--- config.mk ---
export PLATFORM = ihp-sg13g2
export DESIGN_NAME = md_operand_queue
export DESIGN_NICKNAME = d
export VERILOG_FILES = /design/src/rtl/md_operand_queue.sv
export SDC_FILE = /design/constraint.sdc
export NUM_CORES = 1
export LEC_CHECK = 0
export CORE_ASPECT_RATIO = 1.2
export CORE_MARGIN = 20
export CORE_UTILIZATION = 52
export DETAILED_ROUTE_END_ITERATION = 7
export DONT_BUFFER_PORTS = 1
export PLACE_DENSITY = 0.73
export SYNTH_ARGS = -nofsm -noshare
export SYNTH_HDL_FRONTEND = slang
export SYNTH_SLANG_ARGS = --single-unit
--- constraint.sdc ---
create_clock -name clk -period 2.39 [get_ports clk]
set_input_delay 0.1195 -clock clk [delete_from_list [all_inputs] [get_ports clk]]
set_output_delay 0.1195 -clock clk [all_outputs]
set_load 0.03 [all_outputs]
--- src/rtl/md_operand_queue.sv ---
// Operand staging FIFO in front of the multiply/divide unit.
// Holds up to DEPTH {A, B, ctrl} operations; optional write-through when empty.
module md_operand_queue #(
  parameter int WIDTH  = 32,
  parameter int CTRL_W = 2,
  parameter int DEPTH  = 4,
  parameter int BYPASS = 1
) (
  input  logic                   clk,
  input  logic                   reset,
  input  logic                   flush,
  input  logic                   in_valid,
  output logic                   in_ready,
  input  logic [WIDTH-1:0]       in_a,
  input  logic [WIDTH-1:0]       in_b,
  input  logic [CTRL_W-1:0]      in_ctrl,
  output logic                   out_valid,
  input  logic                   out_ready,
  output logic [WIDTH-1:0]       out_a,
  output logic [WIDTH-1:0]       out_b,
  output logic [CTRL_W-1:0]      out_ctrl,
  output logic [$clog2(DEPTH):0] count,
  output logic                   full,
  output logic                   empty,
  output logic                   pending
);

  localparam int PTR_W = $clog2(DEPTH);
  localparam int CNT_W = PTR_W + 1;
  localparam int ENT_W = 2 * WIDTH + CTRL_W;
  localparam logic [CNT_W-1:0] DEPTH_C = CNT_W'(DEPTH);

  logic [ENT_W-1:0] mem_q [DEPTH];
  logic [ENT_W-1:0] mem_d [DEPTH];
  logic [PTR_W-1:0] wr_ptr_q, wr_ptr_d;
  logic [PTR_W-1:0] rd_ptr_q, rd_ptr_d;
  logic [CNT_W-1:0] count_q, count_d;

  logic             bypass_act;
  logic             push, pop;
  logic             wr_en, rd_en;
  logic [ENT_W-1:0] in_ent, head_ent, out_ent;

  // Status and head selection; in_ready is a pure function of the count register.
  always_comb begin
    full       = (count_q == DEPTH_C);
    empty      = (count_q == '0);
    in_ready   = !full;
    count      = count_q;
    bypass_act = (BYPASS != 0) && empty;
    in_ent     = {in_a, in_b, in_ctrl};
    head_ent   = mem_q[rd_ptr_q];
    out_valid  = bypass_act ? in_valid : !empty;
    out_ent    = bypass_act ? in_ent : head_ent;
    pending    = out_valid;
    {out_a, out_b, out_ctrl} = out_ent;
  end

  // An operation consumed straight through the bypass is never stored.
  always_comb begin
    push  = in_valid && in_ready && !flush;
    pop   = out_valid && out_ready && !flush;
    wr_en = push && !(bypass_act && pop);
    rd_en = pop && !bypass_act;
  end

  always_comb begin
    mem_d    = mem_q;
    wr_ptr_d = wr_ptr_q;
    rd_ptr_d = rd_ptr_q;
    count_d  = count_q;
    if (flush) begin
      wr_ptr_d = '0;
      rd_ptr_d = '0;
      count_d  = '0;
    end else begin
      if (wr_en) begin
        mem_d[wr_ptr_q] = in_ent;
        wr_ptr_d        = wr_ptr_q + PTR_W'(1);
      end
      if (rd_en) begin
        rd_ptr_d = rd_ptr_q + PTR_W'(1);
      end
      case ({wr_en, rd_en})
        2'b10:   count_d = count_q + CNT_W'(1);
        2'b01:   count_d = count_q - CNT_W'(1);
        default: count_d = count_q;
      endcase
    end
  end

  always_ff @(posedge clk or negedge reset) begin
    if (!reset) begin
      for (int i = 0; i < DEPTH; i++) begin
        mem_q[i] <= '0;
      end
      wr_ptr_q <= '0;
      rd_ptr_q <= '0;
      count_q  <= '0;
    end else begin
      mem_q    <= mem_d;
      wr_ptr_q <= wr_ptr_d;
      rd_ptr_q <= rd_ptr_d;
      count_q  <= count_d;
    end
  end

endmodule

--- ihp-sg13g2_excerpts/config.mk ---
# Excerpt of ihp-sg13g2/config.mk
# The design's config.mk overrides what is set with ?=.
export DONT_USE_CELLS += \
sg13g2_lgcp_1 \
sg13g2_sighold \
sg13g2_slgcp_1 \
sg13g2_dfrbp_2
export MIN_ROUTING_LAYER    ?= Metal2
export MAX_ROUTING_LAYER    ?= Metal5
--- ihp-sg13g2_excerpts/tech.lef ---
# Excerpt of ihp-sg13g2/lef/sg13g2_tech.lef
LAYER Metal1
  TYPE ROUTING ;
  DIRECTION HORIZONTAL ;
  PITCH 0.42 ;
  WIDTH 0.16 ;
END Metal1
LAYER Metal2
  TYPE ROUTING ;
  DIRECTION VERTICAL ;
  PITCH 0.48 ;
  WIDTH 0.20 ;
END Metal2
LAYER Metal3
  TYPE ROUTING ;
  DIRECTION HORIZONTAL ;
  PITCH 0.42 ;
  WIDTH 0.20 ;
END Metal3
LAYER Metal4
  TYPE ROUTING ;
  DIRECTION VERTICAL ;
  PITCH 0.48 ;
  WIDTH 0.20 ;
END Metal4
LAYER Metal5
  TYPE ROUTING ;
  DIRECTION HORIZONTAL ;
  PITCH 0.42 ;
  WIDTH 0.20 ;
END Metal5
# Excerpt of ihp-sg13g2/lef/sg13g2_stdcell.lef
SITE CoreSite
  CLASS CORE ;
  SIZE 0.48 BY 3.78 ;
END CoreSite
--- ihp-sg13g2_excerpts/setRC.tcl ---
# Excerpt of ihp-sg13g2/setRC.tcl
# Resistance in kohm and capacitance in pF, per um of wire. Final timing uses extracted values instead.
set_layer_rc -layer Metal2 -resistance 2.53519E-03 -capacitance 1.69121E-04
set_layer_rc -layer Metal3 -resistance 1.54329E-03 -capacitance 1.82832E-04
set_layer_rc -layer Metal4 -resistance 6.31424E-04 -capacitance 1.66454E-04
set_layer_rc -layer Metal5 -resistance 6.84051E-04 -capacitance 8.57431E-05
set_wire_rc -signal -resistance 2.07259E-03 -capacitance 1.73072E-04
set_wire_rc -clock -resistance 2.48603E-03 -capacitance 1.44812E-04
--- ihp-sg13g2_excerpts/cells.lib ---
/* Excerpt of the cell library that the flow read, with its values unchanged. Cells: for some kinds
   of gate, the type with the most total area after synthesis (run 1). It also covers part of the
   worst setup path after layout (run 1). Some of that path's arcs have their delay table, in full.
   Other cells, attributes and tables are omitted. */
/* ihp-sg13g2/lib/sg13g2_stdcell_typ_1p20V_25C.lib */
library (sg13g2_stdcell_typ_1p20V_25C) {
  delay_model : table_lookup;
  capacitive_load_unit (1,pf);
  leakage_power_unit : "1pW";
  time_unit : "1ns";
  voltage_unit : "1V";
  nom_temperature : 25;
  nom_voltage : 1.2;
  operating_conditions (sg13g2_stdcell_typ_1p20V_25C) {
    process : 1;
    temperature : 25;
    voltage : 1.2;
  }
  lu_table_template (TIMING_DELAY_7x7ds1) {
    variable_1 : input_net_transition;
    variable_2 : total_output_net_capacitance;
  }
  cell (sg13g2_buf_1) {
    area : 7.2576;
    pin (X) {
      direction : "output";
      function : "A";
      timing () {
        related_pin : "A";
        timing_sense : positive_unate;
        timing_type : combinational;
        cell_fall (TIMING_DELAY_7x7ds1) {
          index_1 ("0.0186, 0.0966, 0.174, 0.3294, 0.6408, 1.263, 2.5074");
          index_2 ("0.001, 0.0234, 0.039, 0.0648, 0.108, 0.18, 0.3");
          values ( \
            "0.0526983, 0.107891, 0.142774, 0.200168, 0.296146, 0.455843, 0.722237", \
            "0.0854813, 0.142136, 0.177085, 0.234525, 0.330515, 0.491617, 0.756459", \
            "0.105421, 0.163464, 0.198522, 0.256115, 0.352066, 0.511884, 0.778005", \
            "0.132725, 0.194589, 0.229552, 0.287209, 0.383192, 0.54323, 0.809102", \
            "0.16867, 0.237272, 0.27227, 0.32979, 0.425438, 0.585066, 0.851331", \
            "0.212305, 0.292907, 0.329177, 0.387075, 0.482603, 0.641712, 0.908017", \
            "0.262584, 0.362418, 0.402889, 0.463657, 0.559591, 0.719389, 0.985341" \
          );
        }
      }
    }
    pin (A) {
      direction : "input";
      capacitance : 0.00226339;
    }
  }
  cell (sg13g2_buf_8) {
    area : 23.5872;
    cell_leakage_power : 692.69;
    pin (X) {
      direction : "output";
      function : "A";
    }
    pin (A) {
      direction : "input";
      capacitance : 0.00856578;
    }
  }
  cell (sg13g2_dfrbpq_1) {
    area : 48.9888;
    cell_leakage_power : 510.516;
    pin (Q) {
      direction : "output";
      function : "IQ";
      timing () {
        related_pin : "CLK";
        timing_sense : non_unate;
        timing_type : rising_edge;
        cell_fall (TIMING_DELAY_7x7ds1) {
          index_1 ("0.0186, 0.0966, 0.174, 0.3294, 0.6408, 1.263, 2.5074");
          index_2 ("0.001, 0.0234, 0.039, 0.0648, 0.108, 0.18, 0.3");
          values ( \
            "0.154285, 0.209118, 0.243731, 0.300859, 0.396453, 0.555453, 0.820278", \
            "0.191894, 0.246853, 0.281603, 0.338701, 0.434144, 0.593605, 0.857955", \
            "0.217177, 0.272107, 0.306819, 0.363899, 0.459339, 0.618299, 0.883161", \
            "0.253708, 0.308658, 0.343414, 0.400468, 0.495945, 0.654813, 0.919667", \
            "0.304544, 0.359502, 0.394272, 0.451322, 0.546755, 0.705678, 0.97054", \
            "0.373717, 0.428682, 0.463415, 0.520528, 0.615938, 0.774976, 1.03977", \
            "0.460282, 0.51517, 0.549932, 0.607023, 0.702482, 0.861511, 1.12629" \
          );
        }
      }
    }
    pin (CLK) {
      direction : "input";
      capacitance : 0.00276968;
    }
    pin (D) {
      direction : "input";
      capacitance : 0.00141962;
    }
    pin (RESET_B) {
      direction : "input";
      capacitance : 0.00508666;
    }
    ff (IQ,IQN) {
      clear : "RESET_B'";
      clocked_on : "CLK";
      next_state : "D";
    }
  }
  cell (sg13g2_mux2_1) {
    area : 18.144;
    cell_leakage_power : 246.339;
    pin (X) {
      direction : "output";
      function : "(!S*A0)+(S*A1)";
    }
    pin (A0) {
      direction : "input";
      capacitance : 0.00278055;
    }
    pin (A1) {
      direction : "input";
      capacitance : 0.00288461;
    }
    pin (S) {
      direction : "input";
      capacitance : 0.00505031;
    }
  }
  cell (sg13g2_nor2_1) {
    area : 7.2576;
    cell_leakage_power : 82.9235;
    pin (Y) {
      direction : "output";
      function : "!(A+B)";
    }
    pin (A) {
      direction : "input";
      capacitance : 0.00304068;
    }
    pin (B) {
      direction : "input";
      capacitance : 0.00291906;
    }
  }
  cell (sg13g2_nor3_1) {
    area : 9.072;
    pin (Y) {
      direction : "output";
      function : "!(A+B+C)";
      timing () {
        related_pin : "C";
        timing_sense : negative_unate;
        timing_type : combinational;
        cell_rise (TIMING_DELAY_7x7ds1) {
          index_1 ("0.0186, 0.0966, 0.174, 0.3294, 0.6408, 1.263, 2.5074");
          index_2 ("0.001, 0.0234, 0.039, 0.0648, 0.108, 0.18, 0.3");
          values ( \
            "0.05497, 0.255903, 0.392517, 0.618077, 0.995398, 1.62475, 2.67217", \
            "0.079928, 0.28532, 0.42247, 0.648649, 1.02742, 1.6559, 2.70405", \
            "0.0963977, 0.315647, 0.452484, 0.678887, 1.0568, 1.68655, 2.73439", \
            "0.11943, 0.375461, 0.516709, 0.74326, 1.12112, 1.75048, 2.79877", \
            "0.152682, 0.473243, 0.633798, 0.873176, 1.25466, 1.88333, 2.93113", \
            "0.200094, 0.611651, 0.809913, 1.09075, 1.50509, 2.14683, 3.19143", \
            "0.268871, 0.802406, 1.05985, 1.41127, 1.91209, 2.6306, 3.7215" \
          );
        }
      }
    }
    pin (A) {
      direction : "input";
      capacitance : 0.00301098;
    }
    pin (B) {
      direction : "input";
      capacitance : 0.00302226;
    }
    pin (C) {
      direction : "input";
      capacitance : 0.00289876;
    }
  }
}
# Cells and area after synthesis (run 1), for the excerpt's cell types
[synth_cell_usage]
columns = ["cell_type", "n", "total_area_um2"]
rows = [
  ["dfrbpq_1", 271, 13276.0],
  ["mux2_1", 330, 5987.5],
  ["buf_8", 20, 471.7],
  ["buf_1", 18, 130.6],
  ["nor2_1", 9, 65.3],
  ["nor3_1", 1, 9.1],
  ["other types (20)", 125, 3164.3],
  ["all cells", 774, 23104.6],
]

# Cell delays on the worst setup path of the routed design (run 1)
# With extracted wires. A load is pins plus wire; the timer also models wire resistance, so a delay can differ from the table's value at that load.
[layout_path_start]
kind = "reg2out"
launch_clk_at_ns = 0.3039
[layout_arcs]
columns = ["cell_type", "pins", "edges", "input_wire_delay_ns", "input_transition_ns", "output_load_pF", "arc_delay_ns"]
rows = [
  ["dfrbpq_1", "CLK->Q", "rise->fall", 0.0000, 0.0263, 0.0081, 0.1754],
  ["buf_1", "A->X", "fall->fall", 0.0001, 0.0339, 0.0650, 0.2066],
  ["nor3_1", "C->Y", "fall->rise", 0.0004, 0.2045, 0.0126, 0.2177],
  ["buf_8", "A->X", "rise->rise", 0.0001, 0.2072, 0.0529, 0.1470],
  ["buf_8", "A->X", "rise->rise", 0.0004, 0.0455, 0.0448, 0.0856],
  ["buf_1", "A->X", "rise->rise", 0.0017, 0.0355, 0.0575, 0.2168],
  ["buf_1", "A->X", "rise->rise", 0.0018, 0.2384, 0.0564, 0.2752],
  ["mux2_1", "S->X", "rise->fall", 0.0016, 0.2343, 0.0368, 0.3015],
]
[layout_capture]
arrival_ns = 1.9366
t_required_ns = 2.2705
slack_ns = 0.3338

==> impl_metrics.py, run 1 <==
metrics = {
    "outcome": {
        "result_of_the_run": "complete, but fails checks",
        "failing_checks": "hold timing",
    },
    "route": {
        "drt_first_pass_iters": 4,
        "route.final.wire_length_um": 40400,
        "routed_via_density": 7.58,
        "route.detailed.drc": 0,
        "drt.antenna.violating_nets": 0,
        "route.metal3.wl_um": 17500,
        "detailroute.wirelength.metal4_um": 479,
        "detail_route.iter0.violations": 340,
        "detail_route.wirelength.metal2_um": 22400,
        "avgRoutedWirePerCell_um": 43.6,
        "vias": 7030,
    },
    "layout": {
        "fin_cells": 928,
        "syn_to_final_growth_pct": 13.3,
        "nNetsFinal": 988,
        "final_cell_area_mm2": 0.0262,
        "final_util_pct": 60.1,
        "final_layout_size_suffix_gt1_share_pct": 8.03,
    },
    "flow_run": {
        "timing.max_cap.violations": 0,
    },
    "sta": {
        "slew_viol_final": 0,
        "min_period_over_period_pct": 86.0,
        "maxClockFrequency_mhz": 486,
        "finalSetupTns_ns": 0,
        "hold-worst-slack_ns": -0.0470,
        "slew-limit-headroom_pct": 68.9,
        "skew_ns": 0.0118,
        "rsz0062_at_grt": "no",
        "fanout_violations": 0,
        "finalHoldViolations": 11,
        "timing_worst_slew_pin_value_ns": 0.781,
        "finalSetupViolCount": 0,
        "fin_crit_ns": 2.06,
    },
    "die": {
        "chipWidth_um": 232,
        "initial_core_util_pct": 53.1,
        "floorplan.rows": 60,
        "taps": 0,
        "core_area_mm2": 0.0435,
        "die_y_um": 271,
        "ios": 145,
        "fp.dieArea_mm2": 0.0630,
    },
    "synth": {
        "ys_ff_latch": 271,
        "yosysTopAreaCellShare_pct": 57.5,
        "synth_xor_xnor_area_share_pct": 0.251,
        "post_synth_inst_count": 774,
        "synth_compound_gate_area_share_pct": 0.338,
        "synthDistinctLibCells": 26,
        "synth_fp_nets": 845,
        "synth.avg_cell_area_um2": 29.9,
        "post_synth_instance_area_mm2": 0.0231,
        "synth_comb_area_leader": "multiplexers",
        "synth_largest_area_cell": "dfrbpq_1",
        "yosys_warnings": 1,
        "netlist_top_cells_area": "dfrbpq_1 57%, mux2_1 26%, mux4_1 11%, buf_8 2.0%, buf_2 0.59%",
        "yosys-mux-area-fraction_pct": 36.8,
        "post_synth_and_or_nand_nor_area_fraction_pct": 1.38,
        "synth_sequential_area_ratio_pct": 57.5,
    },
    "global_routing": {
        "first_pass_grt_wire_length_um": 61400,
        "grt_use_total_pct": 8.33,
        "largest_net_degree_at_the_start_of_global_routing": 272,
        "grt_antenna_before_repair": 1,
        "number_of_global_route_vias_before_repair": 8031,
        "grt_overflow": 0,
    },
    "pwr": {
        "seq_power_share_pct": 58.5,
        "p_per_area_mw_per_mm2": 531,
        "worst_ir_drop_vdd_mv": 6.00,
        "switch_share_pct": 17.2,
        "power.switching_w": 0.00239,
        "pwr-share-clk_pct": 29.1,
        "power_report.internal_total_w": 0.0115,
        "leakagePower_nw": 1320,
        "power.combinational.fraction_pct": 12.3,
    },
    "place": {
        "final_weighted_congestion_in_routability_driven_placement": 0.517,
        "placedCellCount": 804,
        "placedInstanceArea_mm2": 0.0230,
        "dp_hpwl_um": 27500,
        "port-buffer-count": 0,
    },
    "setup_path": {
        "wp_data_arrival_ns": 1.94,
        "crit_path_end_kind": "primary output",
        "worstSetupStartpointType": "flip-flop",
        "required_ns": 2.27,
        "worstSetupPathType": "flip-flop to primary output",
        "cp_max_fo": 8,
    },
    "clock_network": {
        "cts.sink_count": 271,
        "clk_latency_ns": 0.30,
        "clock-root-buffer": "buf_8",
        "worst_setup_hold_path_clk_slew_ns": 0.03,
        "cts_tree": "done",
        "clock_tree.buffer_depth": 3,
        "htreeDepth": 3,
        "cts_post_setup_buffers_inserted": 0,
        "cts-buffers-inserted": 43,
    },
    "hold_path": {
        "worst_min_delay_path_category": "input port to asynchronous set/reset pin",
    },
}
what timing repair did:
action	4_1_cts	5_1_grt
hold endpoints to repair	270	0
resized for setup	0	0
hold buffers	68	0
power by group through the flow:
stage	clock network, W	registers (W)	logic, W
final	0.00405	0.00813	0.00171
after global routing	0.00423	0.00822	0.00183
after CTS	0.00407	0.00814	0.00173
after detailed placement	0	0.00817	0.00162
after global placement	0	0.00812	0.00158
after floorplan	0	0.00801	0.00141
cells in the mapped netlist:
cell and count:
or3_1 1, a221oi_1 1, o21ai_1 3, nor3_1 1
buf_8 20, buf_1 18, a21oi_1 4, nor2b_1 4
or4_1 2, or2_1 1, mux2_1 330, inv_1 3
mux4_1 66, nand2_1 2, nand2b_1 3, nor4_1 1
buf_4 8, buf_2 15, nor4_2 2, xnor2_1 3
and2_1 1, dfrbpq_1 271, and4_1 1, nor2_1 9
xor2_1 1, nand3b_1 3
stage by stage:
stage	hold slack [ns]	setup WS (ns)	power, W
finish	-0.0470	0.334	0.0139
global route	0.0152	0.207	0.0143
CTS	0.00637	0.298	0.0139
global placement	0.214	0.660	0.00970
detailed placement	0.214	0.638	0.00979
floorplan	0.217	0.965	0.00942
per-layer routing:
| layer | GRT usage (%) | vias to the layer above | part of all wire [%] |
|---|---|---|---|
| Metal1 | - | 3478 | - |
| Metal2 | 21.3 | 3496 | 55 |
| Metal3 | 12.9 | 56 | 43 |
| Metal4 | 0.0765 | 0 | 1.2 |
| Metal5 | 0 | - | 0 |
path summary, 6_finish.rpt:
kind,from,end,slack [ns],cells past startpoint
setup / recovery,count[2],out_b[5],0.33,7
hold reg to reg,mem_q[159],mem_q[159],0.31,1
max in group asynchronous,reset,mem_q[171],1.86,0
hold / removal,reset,mem_q[127],-0.05,0
setup reg to reg,count[0],mem_q[71],0.63,6
min in group clk,flush,wr_ptr_q[1],0.01,3
cells in the final DEF (no fill, tap or decap), types with 6 or more instances in the layout:
cell / n
dfrbpq_1: 271
buf_1: 68
dlygate4sd3_1: 68
nor2_1: 9
buf_16: 40
buf_2: 18
antennanp: 6
mux4_1: 66
mux2_1: 330
buf_8: 12
flip-flops by register name (all words and copies together) (netlist names):
signal / cells
mem_q: 264
wr_ptr_q: 2
count: 3
rd_ptr_q: 2
cell families (layout without fill, tap and decap cells):
group | Yosys count | count (layout)
xor+xnor | 4 | 4
compound gates | 8 | 8
mux | 396 | 396
simple gates | 31 | 31
flops | 271 | 271
buf+inv | 64 | 212
other cells | 0 | 6
final cells by class:
| class | instances | area (um2) |
|---|---|---|
| flip-flops and latches | 271 | 13300 |
| inverters | 3 | 16.3 |
| diodes | 6 | 32.7 |
| fillers | 1909 | 17400 |
| clock buffers | 49 | 2030 |
| repair buffers | 159 | 1870 |
| clock inverters | 1 | 5.44 |
| multi-input cells | 439 | 8960 |
critical path, stage by stage (launching register included):
cell      delay [ns]
dfrbpq_1        0.18
buf_1           0.21
nor3_1          0.22
buf_8           0.15
buf_8           0.09
buf_1           0.22
buf_1           0.28
mux2_1          0.30
Power figures use the tool's default switching activity.
==> run 2: changes to the inputs <==
--- a/config.mk
+++ b/config.mk
@@ -5,12 +5,13 @@
 export SDC_FILE = /design/constraint.sdc
 export NUM_CORES = 1
 export LEC_CHECK = 0
+export ABC_AREA = 0
 export CORE_ASPECT_RATIO = 1.2
 export CORE_MARGIN = 20
 export CORE_UTILIZATION = 52
 export DETAILED_ROUTE_END_ITERATION = 7
 export DONT_BUFFER_PORTS = 1
-export PLACE_DENSITY = 0.73
+export PLACE_DENSITY = 0.78
 export SYNTH_ARGS = -nofsm -noshare
 export SYNTH_HDL_FRONTEND = slang
 export SYNTH_SLANG_ARGS = --single-unit
==> run 2 against run 1 <==
  * The run still ends with hold timing unresolved
  * Critical path type unchanged
  * Wire length grew 4.2%
  * Sequential share of layout area grew 0.11 points
  * Flip-flop and latch count is the same
  * Global-route usage rose by 0.37 points
  * Cell area is 0.22% lower
  * Largest power group unchanged
  * Cell count is 0.75% lower
  * Critical path depth down 2
  * Clock skew down 0.0050 ns
  * Die area stayed put
  * Sequential power about the same
  * Setup slack better by 0.088 ns
==> impl_metrics.py, run 2 (synthesis results as in run 1) <==
metrics = {
    "outcome": {
        "result_of_the_run": "complete, but fails checks",
        "failing_checks": "hold timing",
    },
    "route": {
        "routed_via_density": 7.61,
        "drt_first_pass_iters": 4,
        "route.detailed.drc": 0,
        "vias": 7013,
        "avgRoutedWirePerCell_um": 45.7,
        "route.final.wire_length_um": 42100,
        "detail_route.iter0.violations": 379,
        "drt.antenna.violating_nets": 0,
    },
    "setup_path": {
        "depth_of_the_worst_register_to_register_path": 6,
        "worstSetupStartpoint": "count[2]",
        "timing.critical_path.mode_cell": "buf_1",
        "cp_max_fo": 8,
        "critical_path.slowest_cell": "mux2_1",
        "reg2reg_to": "mem_q[226]",
        "worstSetupStartpointType": "flip-flop",
        "critical_path.reg2reg.startpoint": "count[0]",
        "required_ns": 2.27,
        "critical_path.max_stage_delay_ns": 0.32,
        "crit_path_end_kind": "primary output",
        "critical_path.cell_chain": "buf_1 > nor3_1 > buf_4 > buf_1 > mux2_1",
        "wp_data_arrival_ns": 1.85,
        "worstSetupPathType": "flip-flop to primary output",
        "worst-r2r-setup-slack_ns": 0.67,
    },
    "sta": {
        "maxClockFrequency_mhz": 508,
        "skew_ns": 0.00685,
        "finalHoldViolations": 6,
        "timing_worst_slew_pin_value_ns": 0.422,
        "fin_crit_ns": 1.97,
        "finalSetupTns_ns": 0,
        "finalSetupViolCount": 0,
        "slew_viol_final": 0,
        "slew-limit-headroom_pct": 83.2,
        "hold-worst-slack_ns": -0.0387,
        "fanout_violations": 0,
        "rsz0062_at_grt": "no",
        "min_period_over_period_pct": 82.3,
    },
    "clock_network": {
        "htreeDepth": 3,
        "clk_latency_ns": 0.30,
        "clock-root-buffer": "buf_8",
        "clock_tree.buffer_depth": 3,
        "worst_setup_hold_path_clk_slew_ns": 0.03,
        "cts.sink_count": 271,
        "cts-buffers-inserted": 43,
        "cts_tree": "done",
    },
    "layout": {
        "largest_register_ffs": 264,
        "syn_to_final_growth_pct": 13.1,
        "mostFrequentLayoutCells": "330 x mux2_1, 271 x dfrbpq_1, 69 x buf_1",
        "final_layout_size_suffix_gt1_share_pct": 7.42,
        "layout_commonest_cell": "mux2_1",
        "regMostFlops": "mem_q",
        "nNetsFinal": 983,
        "n_fill_cell": 1897,
    },
    "die": {
        "ios": 145,
        "core_area_mm2": 0.0435,
        "taps": 0,
        "fp.dieArea_mm2": 0.0630,
        "die_y_um": 271,
        "floorplan.rows": 60,
        "initial_core_util_pct": 53.1,
        "chipWidth_um": 232,
    },
    "pwr": {
        "leakagePower_nw": 1330,
        "finalPower_w": 0.0139,
        "worst_ir_drop_vdd_mv": 5.36,
        "p_per_area_mw_per_mm2": 533,
    },
    "global_routing": {
        "first_pass_grt_wire_length_um": 63700,
        "number_of_global_route_vias_before_repair": 8059,
        "largest_net_degree_at_the_start_of_global_routing": 272,
        "grt_antenna_before_repair": 1,
        "grt_overflow": 0,
        "grt_use_total_pct": 8.70,
    },
    "place": {
        "dp_hpwl_um": 28600,
        "final_weighted_congestion_in_routability_driven_placement": 0.515,
        "port-buffer-count": 0,
    },
    "flow_run": {
        "timing.max_cap.violations": 0,
    },
    "hold_path": {
        "worst_min_delay_path_category": "input port to asynchronous set/reset pin",
    },
}
==> run 2: cell types whose count changed in the layout (fill, tap and decap cells not counted), sizes merged <==
cell,change
buf,-5
antennanp,-2
==> run 2: metrics by stage <==
stage               setup slack [ns]  area, um2  util (%)  instances  hold WS [ns]
finish                         0.422      26100      60.0        921       -0.0387
global route                   0.239      26100      60.0        921       0.00742
CTS                            0.341      26100      59.9        917       0.00622
detailed placement             0.670      23000      52.7        799         0.206
global placement               0.722      23000      52.7        799         0.204
floorplan                      0.965      23100         -        774         0.217
==> run 2: what timing repair did <==
action                                 CTS  global route
gates resized for setup                  0             0
setup endpoints to repair                0             0
endpoints found under the hold margin  271             0
setup buffers                            0             0
hold buffers                            68             0
==> run 2: worst max-delay path by stage <==
stage / slack [ns] / depth (start not counted) / to
6_report: 0.42 / 5 / out_b[22]
5_1_grt: 0.24 / 5 / out_b[22]
4_1_cts: 0.34 / 5 / out_b[22]
3_5_place_dp: 0.67 / 6 / mem_q[144]
3_3_place_gp: 0.72 / 6 / mem_q[223]
2_1_floorplan: 0.96 / 7 / pending
==> run 2: worst max-delay path: cells and delay by family, from the launching register on <==
kind / cells / cell delay, ns
simple gates: 1 / 0.30
flops: 1 / 0.18
mux: 1 / 0.32
buf+inv: 3 / 0.74
==> run 2: routing by layer <==
layer   global-route usage, %  up-vias  wire, um
Metal1                      -     3464         -
Metal2                   22.9     3481     23900
Metal4                 0.0278        0       395
Metal3                   13.0       68     17800
Metal5                      0        -         0
==> run 2: layout make-up <==
type                            count  area [um2]  share of cell area [%]
Multi-Input combinational cell    439        8960                    34.3
Sequential cell                   271       13300                    50.8
Antenna cell                        4        21.8                  0.0833
Clock buffer                       49        2030                    7.76
Timing Repair Buffer              154        1820                    6.97
Inverter                            3        16.3                  0.0625
Clock inverter                      1        5.44                  0.0208
==> run 2: report_power, final <==
part	internal, W	total (W)	switching (W)
clock	0.00270	0.00406	0.00137
sequential	0.00772	0.00814	0.000426
combinational	0.00108	0.00173	0.000643
==> run 3: changes to the inputs <==
--- a/config.mk
+++ b/config.mk
@@ -11,7 +11,7 @@
 export CORE_UTILIZATION = 52
 export DETAILED_ROUTE_END_ITERATION = 7
 export DONT_BUFFER_PORTS = 1
-export PLACE_DENSITY = 0.78
+export PLACE_DENSITY = 0.81
 export SYNTH_ARGS = -nofsm -noshare
 export SYNTH_HDL_FRONTEND = slang
 export SYNTH_SLANG_ARGS = --single-unit
==> constraint.sdc (replaced) <==
create_clock -name clk -period 1.7 [get_ports clk]
set_input_delay 0.085 -clock clk [delete_from_list [all_inputs] [get_ports clk]]
set_output_delay 0.085 -clock clk [all_outputs]
set_load 0.03 [all_outputs]
==> run 3 against run 2 <==
  * The flow still finishes with violations (hold timing)
  * Count of clock-buffer cells in the layout stayed put
  * Sequential share of layout area decreased by 0.68 points
  * Combinational power increased by 42%
  * Flip-flop and latch count unchanged
  * Worst hold slack worse by 0.027 ns
  * Clock power grew 40%
  * Total power up 40%
  * Wire length fell by 1.5%
==> impl_metrics.py, run 3 (synthesis results as in run 1) <==
metrics = {
    "sta": {
        "maxClockFrequency_mhz": 628,
        "slew-limit-headroom_pct": 77.7,
        "finalSetupViolCount": 0,
        "finalHoldViolations": 10,
        "fin_crit_ns": 1.59,
        "skew_ns": 0.00987,
        "slew_viol_final": 0,
        "rsz0062_at_grt": "no",
        "hold-worst-slack_ns": -0.0657,
        "min_period_over_period_pct": 93.6,
        "timing_worst_slew_pin_value_ns": 0.559,
        "finalSetupTns_ns": 0,
        "fanout_violations": 0,
    },
    "global_routing": {
        "largest_net_degree_at_the_start_of_global_routing": 272,
        "first_pass_grt_wire_length_um": 62400,
        "number_of_global_route_vias_before_repair": 7886,
        "grtUsagemetal3_pct": 12.4,
        "globalRoutemetal2Util_pct": 22.9,
        "grt_overflow": 0,
        "grt_antenna_before_repair": 0,
        "grt_busiest_layer": "Metal2",
        "grt_use_total_pct": 8.54,
        "globalRoutemetal4Util_pct": 0.167,
    },
    "clock_network": {
        "worst_setup_hold_path_clk_slew_ns": 0.02,
        "clock-root-buffer": "buf_8",
        "cts_post_setup_buffers_inserted": 0,
        "cts_tree": "done",
        "cts.sink_count": 271,
        "htreeDepth": 3,
        "cts-buffers-inserted": 43,
        "clock_tree.buffer_depth": 3,
        "clk_latency_ns": 0.30,
    },
    "layout": {
        "layout_commonest_cell": "mux2_1",
        "n_fill_cell": 1854,
        "nNetsFinal": 993,
        "largest_register_ffs": 264,
        "final_layout_size_suffix_gt1_share_pct": 13.1,
        "mostFrequentLayoutCells": "322 x mux2_1, 270 x dfrbpq_1, 69 x dlygate4sd3_1",
        "regMostFlops": "mem_q",
        "antenna_cell_count": 0,
        "syn_to_final_growth_pct": 14.6,
        "final_cell_area_mm2": 0.0265,
    },
    "place": {
        "final_weighted_congestion_in_routability_driven_placement": 0.516,
        "dp_hpwl_um": 28400,
        "port-buffer-count": 0,
        "placedInstanceArea_mm2": 0.0233,
    },
    "setup_path": {
        "reg2reg_to": "mem_q[125]",
        "worstSetupStartpoint": "rd_ptr_q[0]",
        "worst-r2r-setup-slack_ns": 0.25,
        "setup.worst_path.end": "out_b[17]",
        "cp_num_cells": 4,
        "critical_path.cell_chain": "buf_4 > buf_4 > mux4_1 > mux2_1",
        "worstSetupPathType": "flip-flop to primary output",
        "worstPathBufferInverterCount": 2,
        "worstSetupStartpointType": "flip-flop",
        "crit_path_end_kind": "primary output",
        "depth_of_the_worst_register_to_register_path": 6,
        "timing.critical_path.mode_cell": "buf_4",
        "critical-path-top-delay-family": "multiplexers",
        "cp_max_fo": 8,
        "critical_path.reg2reg.startpoint": "count[2]",
        "critical_path.max_stage_delay_ns": 0.29,
        "critical_path.slowest_cell": "dfrbpq_1",
        "required_ns": 1.62,
        "wp_data_arrival_ns": 1.51,
    },
    "route": {
        "route.detailed.drc": 0,
        "drt_first_pass_iters": 4,
        "detail_route.iter0.violations": 263,
        "route.final.wire_length_um": 41500,
        "vias": 7051,
        "avgRoutedWirePerCell_um": 44.8,
        "routed_via_density": 7.61,
        "drt.antenna.violating_nets": 0,
    },
    "flow_run": {
        "timing.max_cap.violations": 0,
    },
    "die": {
        "taps": 0,
        "ios": 145,
        "floorplan.rows": 60,
        "core_area_mm2": 0.0435,
        "initial_core_util_pct": 53.1,
        "fp.dieArea_mm2": 0.0630,
        "chipWidth_um": 232,
        "die_y_um": 271,
    },
    "pwr": {
        "leakagePower_nw": 1320,
        "p_per_area_mw_per_mm2": 739,
        "worst_ir_drop_vdd_mv": 9.06,
    },
    "outcome": {
        "result_of_the_run": "complete, but fails checks",
        "failing_checks": "hold timing",
    },
    "hold_path": {
        "worst_min_delay_path_category": "input port to asynchronous set/reset pin",
    },
}
[run 3: through the flow]
| step | worst slack (ns) | std cells | power [W] | hold slack [ns] | utilization, % |
|---|---|---|---|---|---|
| after floorplan | 0.309 | 774 | 0.0132 | 0.182 | - |
| after global placement | 0.248 | 808 | 0.0136 | 0.169 | 53.5 |
| after detailed placement | 0.182 | 808 | 0.0138 | 0.170 | 53.5 |
| after CTS | 0.00585 | 927 | 0.0196 | 0.00121 | 60.8 |
| after global routing | 0.0206 | 927 | 0.0201 | 0.0123 | 60.8 |
| final | 0.108 | 927 | 0.0196 | -0.0657 | 60.8 |
[run 3: worst min-delay path by stage]
stage / from / endpoint / cells past startpoint
after floorplan: reset / count[0] / 0
after global placement: flush / count[1] / 1
after detailed placement: flush / count[1] / 1
after CTS: out_ready / count[0] / 3
after global routing: out_ready / count[0] / 3
final: reset / mem_q[182] / 0
[run 3: timing repair]
action,CTS,global route
pin swaps,0,1
endpoints found under the setup margin,52,52
endpoints found under the hold margin,271,0
hold buffers,69,0
resized for setup,3,13
[run 3: report_power, final]
group | internal [W] | switching, W
clock | 0.00379 | 0.00188
sequential | 0.0108 | 0.000588
combinational | 0.00155 | 0.000905
total | 0.0162 | 0.00337
[run 3: layer usage]
layer / routed length (um) / part of all wire, %
Metal4: 513 / 1.2
Metal5: 0 / 0
Metal3: 16900 / 41
Metal2: 24000 / 58
[run 3: layout make-up]
cell class	instances	area (um2)	area share, %
clock buffer	49	2030	7.65
inverter	3	16.3	0.0617
sequential	271	13300	50.1
clock inverter	1	5.44	0.0206
multi-input combinational	439	8980	33.9
timing repair buffer	164	2180	8.22
